[config.mk]
export PLATFORM = ihp-sg13g2
export DESIGN_NAME = control_unit_flat
export DESIGN_NICKNAME = d
export VERILOG_FILES = /design/src/rtl/control_unit_if.sv /design/src/rtl/control_unit.sv /design/src/flat_wrapper.sv
export SDC_FILE = /design/constraint.sdc
export NUM_CORES = 1
export LEC_CHECK = 0
export BUFFER_PORTS_ARGS = -buffer_cell sg13g2_buf_2
export CORE_UTILIZATION = 47
export CTS_CLUSTER_DIAMETER = 30
export CTS_CLUSTER_SIZE = 4
export DETAILED_ROUTE_END_ITERATION = 8
export PLACE_DENSITY = 0.78
export SETUP_SLACK_MARGIN = 0.15
export SLEW_MARGIN = 20
export SYNTH_ARGS = -nofsm -noshare
export SYNTH_HDL_FRONTEND = slang
export SYNTH_SLANG_ARGS = --single-unit
[constraint.sdc]
create_clock -name Clock -period 1.1 [get_ports Clock]
set_input_delay 0.165 -clock Clock [delete_from_list [all_inputs] [get_ports Clock]]
set_output_delay 0.165 -clock Clock [all_outputs]
set_load 0.005 [all_outputs]
[src/rtl/control_unit_if.sv]
// control_unit_if
// Bundles the opcode/flag inputs, the memory handshake and every datapath
// control strobe driven by control_unit.
//   master : the control FSM (reads IR/isZero/mem_ready, drives the controls)
//   slave  : the datapath/memory side (drives IR/isZero/mem_ready)
interface control_unit_if;
  logic [15:0] IR;
  logic        isZero;
  logic        mem_ready;

  logic        IR_Write;
  logic        Awrite;
  logic        Bwrite;
  logic        ALUOutWrite;
  logic        Mwrite;
  logic        reg_write;
  logic        iszero_write;
  logic        Asel;
  logic        Bsel;
  logic        ItypeSel;
  logic [2:0]  ALUcontrol;
  logic [1:0]  destAddr;
  logic [2:0]  destData;
  logic        mem_req;
  logic        mem_we;
  logic        addr_sel;
  logic        pc_write;
  logic        pc_sel;
  logic        halted;
  logic        mem_error;
  logic        illegal_op;

  modport master (
    input  IR, isZero, mem_ready,
    output IR_Write, Awrite, Bwrite, ALUOutWrite, Mwrite, reg_write,
           iszero_write, Asel, Bsel, ItypeSel, ALUcontrol, destAddr,
           destData, mem_req, mem_we, addr_sel, pc_write, pc_sel,
           halted, mem_error, illegal_op
  );

  modport slave (
    output IR, isZero, mem_ready,
    input  IR_Write, Awrite, Bwrite, ALUOutWrite, Mwrite, reg_write,
           iszero_write, Asel, Bsel, ItypeSel, ALUcontrol, destAddr,
           destData, mem_req, mem_we, addr_sel, pc_write, pc_sel,
           halted, mem_error, illegal_op
  );
endinterface

[src/rtl/control_unit.sv]
// control_unit
// Multicycle control FSM for the accumulator datapath. Decodes the opcode in
// IR into datapath write-enables and mux selects, sequences instruction
// fetch and data accesses over the mem_req/mem_ready handshake, and guards
// every memory wait with a timeout that parks the machine in HALT.
// Ports:
//   Clock       : sole clock, rising edge
//   Reset       : asynchronous, active-high
//   bus.master  : IR/isZero/mem_ready in; all control strobes and status out
// Parameter:
//   MEM_TIMEOUT : max cycles a request may wait for mem_ready (1-255)
module control_unit #(
  parameter int MEM_TIMEOUT = 15
) (
  input  logic          Clock,
  input  logic          Reset,
  control_unit_if.master bus
);

  localparam logic [2:0] S_IDLE   = 3'd0;
  localparam logic [2:0] S_FETCH  = 3'd1;
  localparam logic [2:0] S_DECODE = 3'd2;
  localparam logic [2:0] S_EXEC   = 3'd3;
  localparam logic [2:0] S_MEM    = 3'd4;
  localparam logic [2:0] S_WB     = 3'd5;
  localparam logic [2:0] S_HALT   = 3'd6;

  localparam logic [3:0] OP_NOP  = 4'h0;
  localparam logic [3:0] OP_ADD  = 4'h1;
  localparam logic [3:0] OP_SUB  = 4'h2;
  localparam logic [3:0] OP_AND  = 4'h3;
  localparam logic [3:0] OP_OR   = 4'h4;
  localparam logic [3:0] OP_ADDI = 4'h5;
  localparam logic [3:0] OP_LI   = 4'h6;
  localparam logic [3:0] OP_MOVA = 4'h7;
  localparam logic [3:0] OP_MOVR = 4'h8;
  localparam logic [3:0] OP_LW   = 4'h9;
  localparam logic [3:0] OP_SW   = 4'hA;
  localparam logic [3:0] OP_BEQZ = 4'hB;
  localparam logic [3:0] OP_HALT = 4'hF;

  // The fault fires on the cycle whose increment would make the count reach
  // MEM_TIMEOUT, so a ready on that same cycle still completes normally.
  localparam logic [7:0] TIMEOUT_LAST = 8'(MEM_TIMEOUT - 1);

  logic [2:0] r_state;
  logic [2:0] w_nextState;
  logic [7:0] r_waitCount;
  logic       r_memError;
  logic [3:0] w_op;
  logic       w_memPhase;
  logic       w_waiting;
  logic       w_timeout;
  logic       w_unusedIrFields;

  assign w_op       = bus.IR[15:12];
  assign w_memPhase = (r_state == S_FETCH) || (r_state == S_MEM);
  assign w_waiting  = w_memPhase && !bus.mem_ready;
  assign w_timeout  = w_waiting && (r_waitCount == TIMEOUT_LAST);

  // Register and immediate fields are consumed by the datapath, not here.
  assign w_unusedIrFields = ^bus.IR[11:0];

  assign bus.mem_error = r_memError;

  // Next-state and Moore/Mealy output decode. Everything defaults to 0 so a
  // state only lists the strobes it actually raises.
  always_comb begin
    w_nextState      = r_state;
    bus.IR_Write     = 1'b0;
    bus.Awrite       = 1'b0;
    bus.Bwrite       = 1'b0;
    bus.ALUOutWrite  = 1'b0;
    bus.Mwrite       = 1'b0;
    bus.reg_write    = 1'b0;
    bus.iszero_write = 1'b0;
    bus.Asel         = 1'b0;
    bus.Bsel         = 1'b0;
    bus.ItypeSel     = 1'b0;
    bus.ALUcontrol   = 3'd0;
    bus.destAddr     = 2'd0;
    bus.destData     = 3'd0;
    bus.mem_req      = 1'b0;
    bus.mem_we       = 1'b0;
    bus.addr_sel     = 1'b0;
    bus.pc_write     = 1'b0;
    bus.pc_sel       = 1'b0;
    bus.halted       = 1'b0;
    bus.illegal_op   = 1'b0;

    case (r_state)
      S_IDLE: w_nextState = S_FETCH;

      S_FETCH: begin
        bus.mem_req = 1'b1;
        if (bus.mem_ready) begin
          bus.IR_Write = 1'b1;
          bus.pc_write = 1'b1;
          w_nextState  = S_DECODE;
        end else if (w_timeout) begin
          w_nextState = S_HALT;
        end
      end

      S_DECODE: begin
        case (w_op)
          OP_ADD, OP_SUB, OP_AND, OP_OR: begin
            bus.Awrite  = 1'b1;
            bus.Asel    = 1'b1;
            bus.Bwrite  = 1'b1;
            w_nextState = S_EXEC;
          end
          OP_ADDI: begin
            bus.Awrite   = 1'b1;
            bus.Asel     = 1'b1;
            bus.Bwrite   = 1'b1;
            bus.Bsel     = 1'b1;
            bus.ItypeSel = 1'b1;
            w_nextState  = S_EXEC;
          end
          OP_LI: begin
            bus.Bwrite  = 1'b1;
            bus.Bsel    = 1'b1;
            w_nextState = S_WB;
          end
          OP_LW: begin
            bus.Bwrite  = 1'b1;
            bus.Bsel    = 1'b1;
            w_nextState = S_MEM;
          end
          // Store data comes from the accumulator, address from the
          // zero-extended immediate in B.
          OP_SW: begin
            bus.Awrite  = 1'b1;
            bus.Asel    = 1'b1;
            bus.Bwrite  = 1'b1;
            bus.Bsel    = 1'b1;
            w_nextState = S_MEM;
          end
          OP_MOVA: begin
            bus.Awrite  = 1'b1;
            bus.Asel    = 1'b1;
            w_nextState = S_WB;
          end
          OP_MOVR: begin
            bus.Bwrite  = 1'b1;
            w_nextState = S_WB;
          end
          OP_BEQZ: w_nextState = S_EXEC;
          OP_NOP:  w_nextState = S_FETCH;
          OP_HALT: w_nextState = S_HALT;
          default: begin
            bus.illegal_op = 1'b1;
            w_nextState    = S_FETCH;
          end
        endcase
      end

      S_EXEC: begin
        if (w_op == OP_BEQZ) begin
          bus.pc_sel   = 1'b1;
          bus.pc_write = bus.isZero;
          w_nextState  = S_FETCH;
        end else begin
          bus.ALUOutWrite  = 1'b1;
          bus.iszero_write = 1'b1;
          case (w_op)
            OP_ADD, OP_ADDI: bus.ALUcontrol = 3'd1;
            OP_SUB:          bus.ALUcontrol = 3'd2;
            OP_OR:           bus.ALUcontrol = 3'd3;
            default:         bus.ALUcontrol = 3'd0;
          endcase
          w_nextState = S_WB;
        end
      end

      S_MEM: begin
        bus.mem_req  = 1'b1;
        bus.addr_sel = 1'b1;
        bus.mem_we   = (w_op == OP_SW);
        if (bus.mem_ready) begin
          if (w_op == OP_SW) begin
            w_nextState = S_FETCH;
          end else begin
            bus.Mwrite  = 1'b1;
            w_nextState = S_WB;
          end
        end else if (w_timeout) begin
          w_nextState = S_HALT;
        end
      end

      S_WB: begin
        bus.reg_write = 1'b1;
        case (w_op)
          OP_MOVA: begin
            bus.destAddr = 2'd0;
            bus.destData = 3'd3;
          end
          OP_LI, OP_MOVR: begin
            bus.destAddr = 2'd1;
            bus.destData = 3'd2;
          end
          OP_LW: begin
            bus.destAddr = 2'd1;
            bus.destData = 3'd4;
          end
          default: begin
            bus.destAddr = 2'd1;
            bus.destData = 3'd0;
          end
        endcase
        w_nextState = S_FETCH;
      end

      S_HALT: bus.halted = 1'b1;

      default: w_nextState = S_IDLE;
    endcase
  end

  // State, wait counter and sticky memory-fault flag. The counter restarts
  // on every state change so each FETCH/MEM visit gets a fresh budget.
  always_ff @(posedge Clock or posedge Reset) begin
    if (Reset) begin
      r_state     <= S_IDLE;
      r_waitCount <= 8'd0;
      r_memError  <= 1'b0;
    end else begin
      r_state <= w_nextState;
      if (w_nextState != r_state) begin
        r_waitCount <= 8'd0;
      end else if (w_waiting) begin
        r_waitCount <= r_waitCount + 8'd1;
      end
      if (w_timeout) begin
        r_memError <= 1'b1;
      end
    end
  end

endmodule

[src/flat_wrapper.sv]
// flat-port wrapper written by rule: the top's interface ports become plain ports
module control_unit_flat 
#(
  parameter int MEM_TIMEOUT = 15
)
  (Clock, Reset, bus_IR, bus_isZero, bus_mem_ready, bus_IR_Write, bus_Awrite, bus_Bwrite, bus_ALUOutWrite, bus_Mwrite, bus_reg_write, bus_iszero_write, bus_Asel, bus_Bsel, bus_ItypeSel, bus_ALUcontrol, bus_destAddr, bus_destData, bus_mem_req, bus_mem_we, bus_addr_sel, bus_pc_write, bus_pc_sel, bus_halted, bus_mem_error, bus_illegal_op);
  control_unit_if bus_i ();
  input  logic Clock;
  input  logic Reset;
  input wire logic [$bits(bus_i.IR)-1:0] bus_IR;
  input wire logic [$bits(bus_i.isZero)-1:0] bus_isZero;
  input wire logic [$bits(bus_i.mem_ready)-1:0] bus_mem_ready;
  output wire logic [$bits(bus_i.IR_Write)-1:0] bus_IR_Write;
  output wire logic [$bits(bus_i.Awrite)-1:0] bus_Awrite;
  output wire logic [$bits(bus_i.Bwrite)-1:0] bus_Bwrite;
  output wire logic [$bits(bus_i.ALUOutWrite)-1:0] bus_ALUOutWrite;
  output wire logic [$bits(bus_i.Mwrite)-1:0] bus_Mwrite;
  output wire logic [$bits(bus_i.reg_write)-1:0] bus_reg_write;
  output wire logic [$bits(bus_i.iszero_write)-1:0] bus_iszero_write;
  output wire logic [$bits(bus_i.Asel)-1:0] bus_Asel;
  output wire logic [$bits(bus_i.Bsel)-1:0] bus_Bsel;
  output wire logic [$bits(bus_i.ItypeSel)-1:0] bus_ItypeSel;
  output wire logic [$bits(bus_i.ALUcontrol)-1:0] bus_ALUcontrol;
  output wire logic [$bits(bus_i.destAddr)-1:0] bus_destAddr;
  output wire logic [$bits(bus_i.destData)-1:0] bus_destData;
  output wire logic [$bits(bus_i.mem_req)-1:0] bus_mem_req;
  output wire logic [$bits(bus_i.mem_we)-1:0] bus_mem_we;
  output wire logic [$bits(bus_i.addr_sel)-1:0] bus_addr_sel;
  output wire logic [$bits(bus_i.pc_write)-1:0] bus_pc_write;
  output wire logic [$bits(bus_i.pc_sel)-1:0] bus_pc_sel;
  output wire logic [$bits(bus_i.halted)-1:0] bus_halted;
  output wire logic [$bits(bus_i.mem_error)-1:0] bus_mem_error;
  output wire logic [$bits(bus_i.illegal_op)-1:0] bus_illegal_op;
  assign bus_i.IR = bus_IR;
  assign bus_i.isZero = bus_isZero;
  assign bus_i.mem_ready = bus_mem_ready;
  assign bus_IR_Write = bus_i.IR_Write;
  assign bus_Awrite = bus_i.Awrite;
  assign bus_Bwrite = bus_i.Bwrite;
  assign bus_ALUOutWrite = bus_i.ALUOutWrite;
  assign bus_Mwrite = bus_i.Mwrite;
  assign bus_reg_write = bus_i.reg_write;
  assign bus_iszero_write = bus_i.iszero_write;
  assign bus_Asel = bus_i.Asel;
  assign bus_Bsel = bus_i.Bsel;
  assign bus_ItypeSel = bus_i.ItypeSel;
  assign bus_ALUcontrol = bus_i.ALUcontrol;
  assign bus_destAddr = bus_i.destAddr;
  assign bus_destData = bus_i.destData;
  assign bus_mem_req = bus_i.mem_req;
  assign bus_mem_we = bus_i.mem_we;
  assign bus_addr_sel = bus_i.addr_sel;
  assign bus_pc_write = bus_i.pc_write;
  assign bus_pc_sel = bus_i.pc_sel;
  assign bus_halted = bus_i.halted;
  assign bus_mem_error = bus_i.mem_error;
  assign bus_illegal_op = bus_i.illegal_op;
  control_unit #(.MEM_TIMEOUT(MEM_TIMEOUT)) u_core (.Clock(Clock), .Reset(Reset), .bus(bus_i));
endmodule
# Yosys cells after proc, flatten, opt, wreduce, memory -nomap -nowiden

Cells that the tools add are included.

Register bits after elaboration: 12
Input bits: 20
Output and inout bits: 26
Logic and storage cells: 84

Add/subtract/negate cells: 1
Equality and inequality tests: 20
Multiplexer cells: 42
Reduce and logical (&&, ||, !) cells: 18

Operators with widths:

| operator              | number |
|---|---|
| $mux W1               | 26 |
| $mux W3               | 8 |
| $eq A4 B4 Y1 const B  | 5 |
| $pmux W3 S6           | 1 |
| $eq A4 B3 Y1 const B  | 4 |
| $mux W8               | 2 |
| $reduce_or A13 Y1     | 1 |
| $pmux W3 S4           | 1 |
| $reduce_or A2 Y1      | 5 |
| $eq A3 B3 Y1 const B  | 3 |
| $pmux W3 S3           | 1 |
| $reduce_or A9 Y1      | 1 |
| $add A8 B1 Y8 const B | 1 |
| $eq A4 B2 Y1 const B  | 2 |
| $eq A8 B4 Y1 const B  | 1 |
| $reduce_or A7 Y1      | 1 |
| $eq A3 B2 Y1 const B  | 2 |
| $pmux W2 S3           | 1 |
| $reduce_or A6 Y1      | 1 |
| $eq A4 B1 Y1 const B  | 1 |
| $logic_not A4 Y1      | 1 |
| $reduce_or A4 Y1      | 1 |
| $eq A3 B1 Y1 const B  | 1 |
| $logic_not A3 Y1      | 1 |
| other kinds (8)       | 9 |

# Logic depth before layout (Yosys ltp)

Gate-level depths: netlist of the first run.

Depth after elaboration: 9
Gate-level depth with buffers: 8

# Least setup slack after synthesis of the first run

No wires, ideal clock.

Kind: register to register
From: register u_core.r_waitCount[5]
To: register u_core.r_waitCount[1]
Data arrival time: 943 ps
Setup slack: 38 ps
Stages on the path, launching flop included: 8
Path buffers: 1
Period minus slack after synthesis: 1062 ps
Cells stage by stage: dfrbpq_1 -> nor4_2 -> and4_1 -> a22oi_1 -> a21o_1 -> nand3_1 -> buf_4 -> nor2_2

Longest elaborated chain between the ends: 7
Elaborated cells between the ends (all ways): 9

RTL lines:

| item                                          | RTL line                                 | RTL |
|---|---|---|
| start: declaration                            | control_unit.sv:48                       | `logic [7:0] r_waitCount;` |
| start signal: assignment                      | control_unit.sv:234                      | `r_waitCount <= r_waitCount + 8'd1;` |
| $eq A8 B4 Y1 *                                | control_unit.sv:59                       | `assign w_timeout = w_waiting && (r_waitCount == TIMEOUT_LAST);` |
| $logic_and A1 B1 Y1 *                         | control_unit.sv:59                       |  |
| $mux W3 *                                     | control_unit.sv:100, control_unit.sv:188 |  |
| $mux W3, on equally long branches             | control_unit.sv:96, control_unit.sv:181  |  |
| $pmux W3 S6 *                                 | control_unit.sv:91                       | `case (r_state)` |
| $ne A3 B3 Y1 *                                | control_unit.sv:231                      | `if (w_nextState != r_state) begin` |
| $mux W8 or $reduce_bool A2 Y1 (tied branches) | --                                       |  |

Every way passes the cells marked *; elsewhere a longest branch is shown, timed or not.
A chain may end at the register's enable or synchronous reset.

# Worst setup path in the final report of the first run

From: register u_core.r_state[1]
To: register u_core.r_waitCount[7]

Longest elaborated chain between the ends: 9
Elaborated cells between the ends (all ways): 18

RTL lines:

| item                                          | RTL line                                 | RTL |
|---|---|---|
| start: declaration                            | control_unit.sv:46                       | `logic [2:0] r_state;` |
| start signal: assignment                      | control_unit.sv:230                      | `r_state <= w_nextState;` |
| $eq A3 B1 Y1 or $eq A3 B3 Y1 (tied branches)  | control_unit.sv:57, control_unit.sv:91   |  |
| $logic_or A1 B1 Y1                            | control_unit.sv:57                       | `assign w_memPhase = (r_state == S_FETCH) \|\| (r_state == S_MEM);` |
| $logic_and A1 B1 Y1                           | control_unit.sv:58                       | `assign w_waiting = w_memPhase && !bus.mem_ready;` |
| $logic_and A1 B1 Y1                           | control_unit.sv:59                       |  |
| $mux W3                                       | control_unit.sv:100, control_unit.sv:188 |  |
| $mux W3, on equally long branches             | control_unit.sv:96, control_unit.sv:181  |  |
| $pmux W3 S6                                   | control_unit.sv:91                       |  |
| $ne A3 B3 Y1                                  | control_unit.sv:231                      |  |
| $mux W8 or $reduce_bool A2 Y1 (tied branches) | --                                       |  |

Parallel ways exist; a longest one is shown, timed or not.

==> impl_metrics.toml, run 1 <==
[placement]
place_congestion = 0.455
dp_slack_ns = -0.0610
port_buffers = 31
dp_hpwl_um = 3840

[status]
violations = "setup timing"
outcome = "finished, violations left"

[floorplan]
die-height_um = 101
placementRows = 17
initial_core_util_pct = 48.3
tap-cell-count = 0
fp.dieArea_mm2 = 0.0101
die_w_um = 101
core_mm2 = 0.00419
io_pins = 46

[synth]
synth_xor_area_share_pct = 6.45
synth_top_area_share_pct = 29.0
synth-seq-area-share_pct = 29.0
yosysTopAreaCell = "dfrbpq_1"
ys_ff_latch = 12
synth_comb_area_leader = "simple AND/OR/NAND/NOR gates"
synth-simple-area-share_pct = 41.5
avgSynthCellArea_um2 = 12.9
synth.area.mux_share_pct = 0.895
synth_cell_type_count = 35
synth_area_mm2 = 0.00203
synth_top_cells_by_area = "dfrbpq_1 (29%), nand2_1 (5.4%), nor2_2 (4.3%)"
yosys_warnings = 1
netlist_instances = 157
synth-compound-area-share_pct = 12.8

[worst_setup_path]
critPathMaxFanout = 7
arrival_ns = 1.29
crit_required_ns = 1.15
end_kind = "flop"
crit_chain = "buf_2, buf_2, nor2_2, a22oi_1, a21o_1, nand3_1, buf_8, nor2_2"
crit_slowest_cell = "dfrbpq_2"
crit_type = "flop to flop"
start_kind = "flop"
cp_slowest_stage_delay_ns = 0.24

[clock_tree]
htreeDepth = 1
numCtsBuffers = 3
cts.sinks = 12
clk_pin_slew_ns = 0.09
cts-root-buf = "buf_2"
holdBufCountCts = 0
cts_tree = "built"
clk_latency_ns = 0.19
clock_path_buffers = 2

[layout]
drive_above_1_share_pct = 44.9
multi_input_area_mm2 = 0.00138
fill_cells = 161
antenna_cells = 0
nets = 276
area_growth_pct = 56.5
seqCellArea_um2 = 602
final_util_pct = 75.6

[power]
finalPower_uw = 2350
power.density_mw_per_mm2 = 742
p_leak_uw = 0.0956
irDropWorstVdd_uv = 12300

[worst_hold_path]
worstHoldPathType = "input pin to async pin"

[timing]
rsz0062_at_grt = "true"
fin_crit_ns = 1.23
hold_viol = 0
worst_slew_pin_slew_ns = 0.185
drv_fanout = 0
setup_ws_ns = -0.134
fin_crit_sh_pct = 112
finClkSkew_ns = 0.0220
setup_viol = 28
drv_slew = 0
fmax_ghz = 0.811
maxSlewHeadroom_pct = 92.6
whs_ns = 0.273

[routing]
drc = 0
post_drt_wl_per_cell_um = 28.1
via_per_inst = 6.48
drt_iter0_drc = 194
drt-total-wl_um = 7130
drt_pass1_iterations = 4
ant_nets = 0
num_vias = 1647

[grt]
grt_pass1_vias = 1443
grt_pass1_wl_um = 9090
grt_max_degree = 9
grt_overflow = 0
grt.total_usage_pct = 8.08
antenna_found_initial = 0

[flow_run]
cap_viol_max_count = 0
==> critical path: cells and delay by family (launching register included) <==
kind                   cells  cell delay (ns)
AO/OA/AOI/OAI              2             0.30
buffers and inverters      3             0.33
flip-flops                 1             0.24
AND/OR/NAND/NOR            3             0.23
==> layer usage <==
layer | share of wire (%) | global-route usage, % | up-vias | wire (um)
Metal5 | 0 | 0 | - | 0
Metal4 | 14 | 0.797 | 0 | 1010
Metal3 | 36 | 10.1 | 144 | 2570
Metal2 | 50 | 23.3 | 766 | 3560
Metal1 | - | - | 737 | -
==> repair_timing <==
action,in CTS,in global routing
pin swaps,14,6
gates resized for setup,47,20
hold endpoints to repair,0,0
endpoints found under the setup margin,32,34
setup buffers,26,12
==> power breakdown <==
group	switching, uW	total, uW	internal, uW
sequential	50.2	740	689
clock	104	159	55.1
combinational	699	1450	754
total	853	2350	1500
==> final cells by class <==
class,count,area share (%)
timing repair buffer,105,34.0
tie,2,0.458
multi-input combinational,123,43.6
inverter,9,2.00
sequential,12,19.0
clock buffer,3,0.858
==> kinds of logic after synthesis <==
kind of cell / count (synthesis)
DFF: 12
AOI/OAI and AO/OA: 25
and+or+nand+nor: 88
muxes: 1
xor gates and xnor gates: 9
other: 1
buffers and inverters: 21
==> cell usage in the layout, fill, tap and decap left out, types with 4 or more instances in the layout <==
| cell | count |
|---|---|
| nand3_1 | 8 |
| xnor2_1 | 4 |
| a21oi_1 | 4 |
| nand2_2 | 5 |
| inv_1 | 5 |
| buf_1 | 45 |
| xor2_1 | 5 |
| dfrbpq_2 | 8 |
| buf_8 | 14 |
| buf_2 | 48 |
| nand2_1 | 10 |
| o21ai_1 | 9 |
| nand2b_1 | 6 |
| nor3_2 | 6 |
| nor2_1 | 6 |
| nor2_2 | 13 |
| or2_1 | 5 |
| dfrbpq_1 | 4 |
==> flip-flops by register name, indices dropped and copies added, names as in the netlist <==
name	cells
u_core.r_waitCount	8
u_core.bus.mem_error	1
u_core.r_state	3
==> cells in the mapped netlist (all sizes together) <==
cell / count
nor2: 19
nand2: 15
buf: 12
dfrbpq: 12
inv: 9
nand2b: 9
nor3: 9
o21ai: 9
nand3: 8
a21oi: 7
nor2b: 6
or2: 6
xor2: 5
and4: 4
nor4: 4
xnor2: 4
a21o: 3
a221oi: 3
a22oi: 3
and2: 2
nand4: 2
and3: 1
mux2: 1
nand3b: 1
or3: 1
or4: 1
tielo: 1
==> metrics by stage <==
step / cell area (um^2) / TNS [ns] / instances
global placement: 2510 / -0.255 / 213
CTS: 2990 / -0.154 / 242
finish: 3170 / -1.94 / 254
floorplan: 2050 / 0 / 158
detailed placement: 2510 / -0.335 / 213
global route: 3170 / -4.15 / 254
==> worst paths after layout <==
path                                         endpoint  slack [ns]            startpoint  cells after the start
min in group Clock               u_core.bus.mem_error        0.32  u_core.bus.mem_error                      1
worst min-delay path            u_core.r_waitCount[1]        0.27                 Reset                      2
worst max-delay path            u_core.r_waitCount[7]       -0.13     u_core.r_state[1]                      8
worst max register to register  u_core.r_waitCount[7]       -0.13     u_core.r_state[1]                      8
worst min register to register   u_core.bus.mem_error        0.32  u_core.bus.mem_error                      1
max in group asynchronous       u_core.r_waitCount[7]        0.60                 Reset                      3
(Power assumes the default switching activity.)
==> run 2: changes to the inputs <==
--- a/config.mk
+++ b/config.mk
@@ -5,12 +5,13 @@
 export SDC_FILE = /design/constraint.sdc
 export NUM_CORES = 1
 export LEC_CHECK = 0
+export ABC_AREA = 1
 export BUFFER_PORTS_ARGS = -buffer_cell sg13g2_buf_2
-export CORE_UTILIZATION = 47
+export CORE_UTILIZATION = 46
 export CTS_CLUSTER_DIAMETER = 30
 export CTS_CLUSTER_SIZE = 4
 export DETAILED_ROUTE_END_ITERATION = 8
-export PLACE_DENSITY = 0.78
+export PLACE_DENSITY = 0.77
 export SETUP_SLACK_MARGIN = 0.15
 export SLEW_MARGIN = 20
 export SYNTH_ARGS = -nofsm -noshare
==> constraint.sdc (replaced) <==
create_clock -name Clock -period 1 [get_ports Clock]
set_input_delay 0.15 -clock Clock [delete_from_list [all_inputs] [get_ports Clock]]
set_output_delay 0.15 -clock Clock [all_outputs]
set_load 0.005 [all_outputs]
==> run 2 against run 1 <==
Net effect:
- the run still ends with setup timing unresolved
- register-to-register slack got worse by 0.18 ns
- clock power rose by 16%
- worst hold slack gained 0.016 ns
- clock-buffer cell count is 1 higher
- combinational power increased by 19%
- sequential cell count unchanged
- via count rose by 6.8%
- global-route usage rose by 0.30 points
- largest cell class unchanged
==> impl_metrics.toml, run 2 <==
[clock_tree]
clk_latency_ns = 0.18
numCtsBuffers = 3
cts_tree = "built"
cts-root-buf = "buf_2"
htreeDepth = 1
cts.sinks = 12
clk_pin_slew_ns = 0.08
clock_path_buffers = 2

[power]
power.density_mw_per_mm2 = 818
irDropWorstVdd_uv = 12100
p_leak_uw = 0.0855
finalPower_uw = 2740

[placement]
dp.cells = 275
place_congestion = 0.583
dp_hpwl_um = 4440
dp_slack_ns = -0.261
port_buffers = 31

[timing]
fin_crit_ns = 1.31
drv_slew = 0
worst_slew_pin_slew_ns = 0.198
fmax_ghz = 0.761
rsz0062_at_grt = "true"
hold_viol = 0
drv_fanout = 0
setup_ws_ns = -0.314
maxSlewHeadroom_pct = 92.1
finClkSkew_ns = 0.00573
whs_ns = 0.289
fin_crit_sh_pct = 131
setup_viol = 32

[routing]
num_vias = 1759
via_per_inst = 5.67
metal2_length_um = 3650
post_drt_wl_per_cell_um = 22.3
dr_wl_metal4_um = 845
drc = 0
drt-total-wl_um = 6910
ant_nets = 0
route.metal3.wl_um = 2410
drt_iter0_drc = 248
drt_pass1_iterations = 4

[floorplan]
fp.dieArea_mm2 = 0.0102
initial_core_util_pct = 47.7
core_mm2 = 0.00419
tap-cell-count = 0
die_w_um = 101
die-height_um = 101
placementRows = 17
io_pins = 46

[worst_setup_path]
start_kind = "flop"
r2r_cells = 11
startpoint = "u_core.r_state[2]"
crit_type = "flop to flop"
critPathMaxFanout = 4
crit_required_ns = 1.06
end_kind = "flop"
reg2reg_from = "u_core.r_state[2]"
arrival_ns = 1.37

[synth]
synth_most_common_cell = "nand2_1"
synthFlopType = "dfrbpq_1"
netlist_instances = 170
synth_common_cells = "nand2_1 (29), nor2_1 (22), inv_1 (15)"
synth_cell_type_count = 25
ys_ff_latch = 12
yosys_warnings = 1
synth_top_area_share_pct = 29.4
synth-seq-area-share_pct = 29.4
synth_area_mm2 = 0.00200
yosysTopAreaCell = "dfrbpq_1"
synth_top_cells_by_area = "dfrbpq_1 (29%), nand2_1 (11%), nor2_1 (8.0%)"
avgSynthCellArea_um2 = 11.8

[grt]
grt.total_usage_pct = 8.39
grt_max_degree = 9
antenna_found_initial = 0
grt_pass1_vias = 1557
grt_overflow = 0
grt_pass1_wl_um = 9760

[status]
outcome = "finished, violations left"
violations = "setup timing"

[layout]
drive_above_1_share_pct = 38.7
area_growth_pct = 67.4
finish.cell_count_without_fillers = 310
mostFrequentLayoutCell = "buf_1"
top_register = "u_core.r_waitCount"
final_util_pct = 79.8
antenna_cells = 0
largest_reg_flops = 8
nets = 331
layout_common_cells = "buf_1 (89), buf_2 (50), nand2_1 (17), nand2_2 (17)"

[worst_hold_path]
worstHoldPathType = "input pin to async pin"

[flow_run]
cap_viol_max_count = 0
-- run 2: cell count changes after synthesis, sizes merged, moves of 6 or more --
cell,change
inv,+15
nand2,+19
nor3,+6
nor2,+11
or2,-6
buf,-8
-- run 2: kinds of logic (layout without fill, tap and decap cells) --
family	after synthesis	after routing	share of synthesized area, %
buffers and inverters	28	167	9.71
XOR/XNOR	5	5	3.63
flip-flops	12	12	29.4
AND/OR/NAND/NOR	108	108	49.1
AO/OA/AOI/OAI	16	16	7.80
other	1	2	0.363
-- run 2: final cells by class --
| type | count | area [um^2] |
|---|---|---|
| inverter | 24 | 174 |
| sequential | 12 | 597 |
| clock buffer | 4 | 34.5 |
| multi-input combinational | 129 | 1320 |
| timing repair buffer | 139 | 1200 |
| fill | 157 | 847 |
| tie | 2 | 14.5 |
-- run 2: metal layers --
metal / track usage [%] / share of wire [%] / vias to the layer above
Metal2: 25.4 / 53 / 795
Metal1: - / - / 830
Metal5: 0 / 0 / -
Metal4: 0.567 / 12 / 0
Metal3: 9.89 / 35 / 134
-- run 2: power by group --
part           internal (uW)  total [uW]  switching (uW)
Combinational            803        1730             924
Clock                   71.7         185             113
Sequential               759         826            66.4
Total                   1630        2740            1100
-- run 2: final timing paths --
path | end | slack [ns]
max in group asynchronous | u_core.r_waitCount[6] | 0.49
min reg2reg | u_core.bus.mem_error | 0.30
max | u_core.r_waitCount[0] | -0.31
max reg2reg | u_core.r_waitCount[0] | -0.31
min | u_core.r_state[1] | 0.29
min in group Clock | u_core.bus.mem_error | 0.30
-- run 2: timing repair --
| action | CTS | global route |
|---|---|---|
| hold buffers | 0 | 0 |
| resized for setup | 24 | 24 |
| setup endpoints to repair | 35 | 35 |
| pin swaps | 13 | 21 |
| setup buffers | 23 | 8 |
-- run 2: through the flow --
stage	instance area, um^2	TNS (ns)
finish	3350	-5.73
global placement	2850	-1.60
global route	3350	-8.00
CTS	3150	-3.66
detailed placement	2850	-2.06
floorplan	2030	-0.0904
-- run 2: worst max-delay path, stage by stage (launching register included) --
cell	delay, ns
dfrbpq_2	0.25
buf_2	0.10
nand2_2	0.06
nor2_2	0.09
nand2_2	0.08
nor2b_2	0.09
buf_2	0.10
nor3_2	0.04
nand4_1	0.05
nor2b_2	0.16
nand3_1	0.12
nand2_1	0.07
==> run 3: changes to the inputs <==
--- a/config.mk
+++ b/config.mk
@@ -7,8 +7,8 @@
 export LEC_CHECK = 0
 export ABC_AREA = 1
 export BUFFER_PORTS_ARGS = -buffer_cell sg13g2_buf_2
+export CORE_MARGIN = 20
 export CORE_UTILIZATION = 46
-export CTS_CLUSTER_DIAMETER = 30
 export CTS_CLUSTER_SIZE = 4
 export DETAILED_ROUTE_END_ITERATION = 8
 export PLACE_DENSITY = 0.77
==> run 3 against run 2 <==
Net effect:
- the run still ends with setup timing unresolved
- clock power decreased by 8%
- critical path depth decreased by 5
- clock skew decreased by 0.0016 ns
- combinational power decreased by 17%
- via count decreased by 5.9%
- global-route usage decreased by 1.0 points
- critical endpoint is now bus_ALUcontrol[1]
- largest cell class unchanged
==> impl_metrics.toml, run 3 (synthesis results as in run 2) <==
[status]
outcome = "finished, violations left"
violations = "setup timing"

[grt]
grt_pass1_wl_um = 9270
grt_overflow = 0
antenna_found_initial = 0
grt.total_usage_pct = 7.34
grt_max_degree = 9
grt_pass1_vias = 1498

[layout]
largest_reg_flops = 8
fill_cells = 168
final_area_mm2 = 0.00313
finish.cell_count_without_fillers = 298
antenna_cells = 0
nets = 319
layout_common_cells = "buf_1 (86), buf_2 (45), nand2_1 (24)"
mostFrequentLayoutCell = "buf_1"
final_util_pct = 78.8
top_register = "u_core.r_waitCount"
drive_above_1_share_pct = 35.9
area_growth_pct = 56.7

[timing]
fin_crit_sh_pct = 127
fin_crit_ns = 1.27
rsz0062_at_grt = "true"
drv_slew = 0
finClkSkew_ns = 0.00411
setup_ws_ns = -0.268
setup_viol = 33
maxSlewHeadroom_pct = 91.4
fmax_ghz = 0.788
hold_viol = 0
drv_fanout = 0
worst_slew_pin_slew_ns = 0.214

[routing]
route.metal3.wl_um = 2550
metal2_length_um = 3200
drt_iter0_drc = 108
drt-total-wl_um = 6380
drc = 0
dr_wl_metal4_um = 626
ant_nets = 0
post_drt_wl_per_cell_um = 21.4
top_layer = "Metal4"
drt_pass1_iterations = 4
via_per_inst = 5.55
num_vias = 1655

[clock_tree]
clock_path_buffers = 2
numCtsBuffers = 3
cts_tree = "built"
clk_latency_ns = 0.17
clk_pin_slew_ns = 0.07
cts.sinks = 12
cts-root-buf = "buf_2"
htreeDepth = 1

[worst_hold_path]
min_to = "u_core.bus.mem_error"
min_path_cells = 1
hold_start = "u_core.bus.mem_error"
worstHoldPathType = "flop to flop"

[placement]
dp_slack_ns = -0.267
postPlaceCellArea_mm2 = 0.00281
port_buffers = 31
dp_hpwl_um = 4390
dp.cells = 270
place_congestion = 0.479

[worst_setup_path]
start_kind = "flop"
crit_chain = "buf_1, nand3_1, buf_2, buf_1, a21oi_1, buf_2"
cp_slowest_stage_delay_ns = 0.23
end_kind = "primary output"
reg2reg_setup_slack_ns = -0.26
r2r_end = "u_core.r_waitCount[3]"
critPathMaxFanout = 4
r2r_cells = 8
arrival_ns = 1.12
reg2reg_from = "u_core.r_state[0]"
crit_required_ns = 0.85
crit_slowest_cell = "dfrbpq_2"
crit_type = "flop to primary output"

[floorplan]
die_w_um = 106
initial_core_util_pct = 50.3
placementRows = 16
io_pins = 46
fp.dieArea_mm2 = 0.0112
die-height_um = 106
tap-cell-count = 0
core_mm2 = 0.00398

[power]
irDropWorstVdd_uv = 39600
p_leak_uw = 0.0774
power.density_mw_per_mm2 = 775

[flow_run]
cap_viol_max_count = 0
-- run 3: critical path: cells and delay by family, from the launching register on --
family          cells  cell delay, ns
simple gates        1            0.17
buf+inv             4            0.45
flops               1            0.23
compound gates      1            0.10
-- run 3: metal layers --
metal	global-route usage [%]	vias up
Metal3	10.1	95
Metal4	0.574	0
Metal5	0	-
Metal1	-	804
Metal2	20.1	756
-- run 3: worst max-delay path by stage --
stage	from	end	slack [ns]	cells past startpoint
2_1_floorplan	u_core.r_state[1]	u_core.r_waitCount[1]	-0.01	8
3_3_place_gp	bus_IR[14]	u_core.r_waitCount[1]	-0.23	13
3_5_place_dp	bus_IR[15]	u_core.r_waitCount[4]	-0.27	13
4_1_cts	u_core.r_state[2]	u_core.r_waitCount[0]	-0.15	12
5_1_grt	u_core.r_state[2]	u_core.r_waitCount[0]	-0.36	8
6_report	u_core.r_state[0]	bus_ALUcontrol[1]	-0.27	6
-- run 3: where the power goes --
part	internal (uW)	switching, uW
Clock	71.3	99.3
Sequential	761	57.5
Combinational	588	850
-- run 3: final cells by class --
class                           count  area [um^2]  area share (%)
Tie cell                            2         14.5           0.463
Multi-Input combinational cell    129         1320            42.0
Timing Repair Buffer              127          998            31.8
Clock buffer                        4         34.5            1.10
Sequential cell                    12          595            19.0
Inverter                           24          174            5.56
-- run 3: what timing repair did --
action	CTS	global route
setup buffers	13	11
pin swaps	8	10
resized for setup	23	9
endpoints found under the setup margin	34	35
hold buffers	0	0
-- run 3: per-stage QoR --
step | total power, uW | hold slack (ns) | TNS [ns]
detailed placement | 1980 | 0.283 | -2.11
CTS | 2270 | 0.307 | -2.52
global placement | 1940 | 0.276 | -1.80
finish | 2430 | 0.305 | -5.28
floorplan | 1490 | 0.271 | -0.0904
global route | 2580 | 0.323 | -7.69
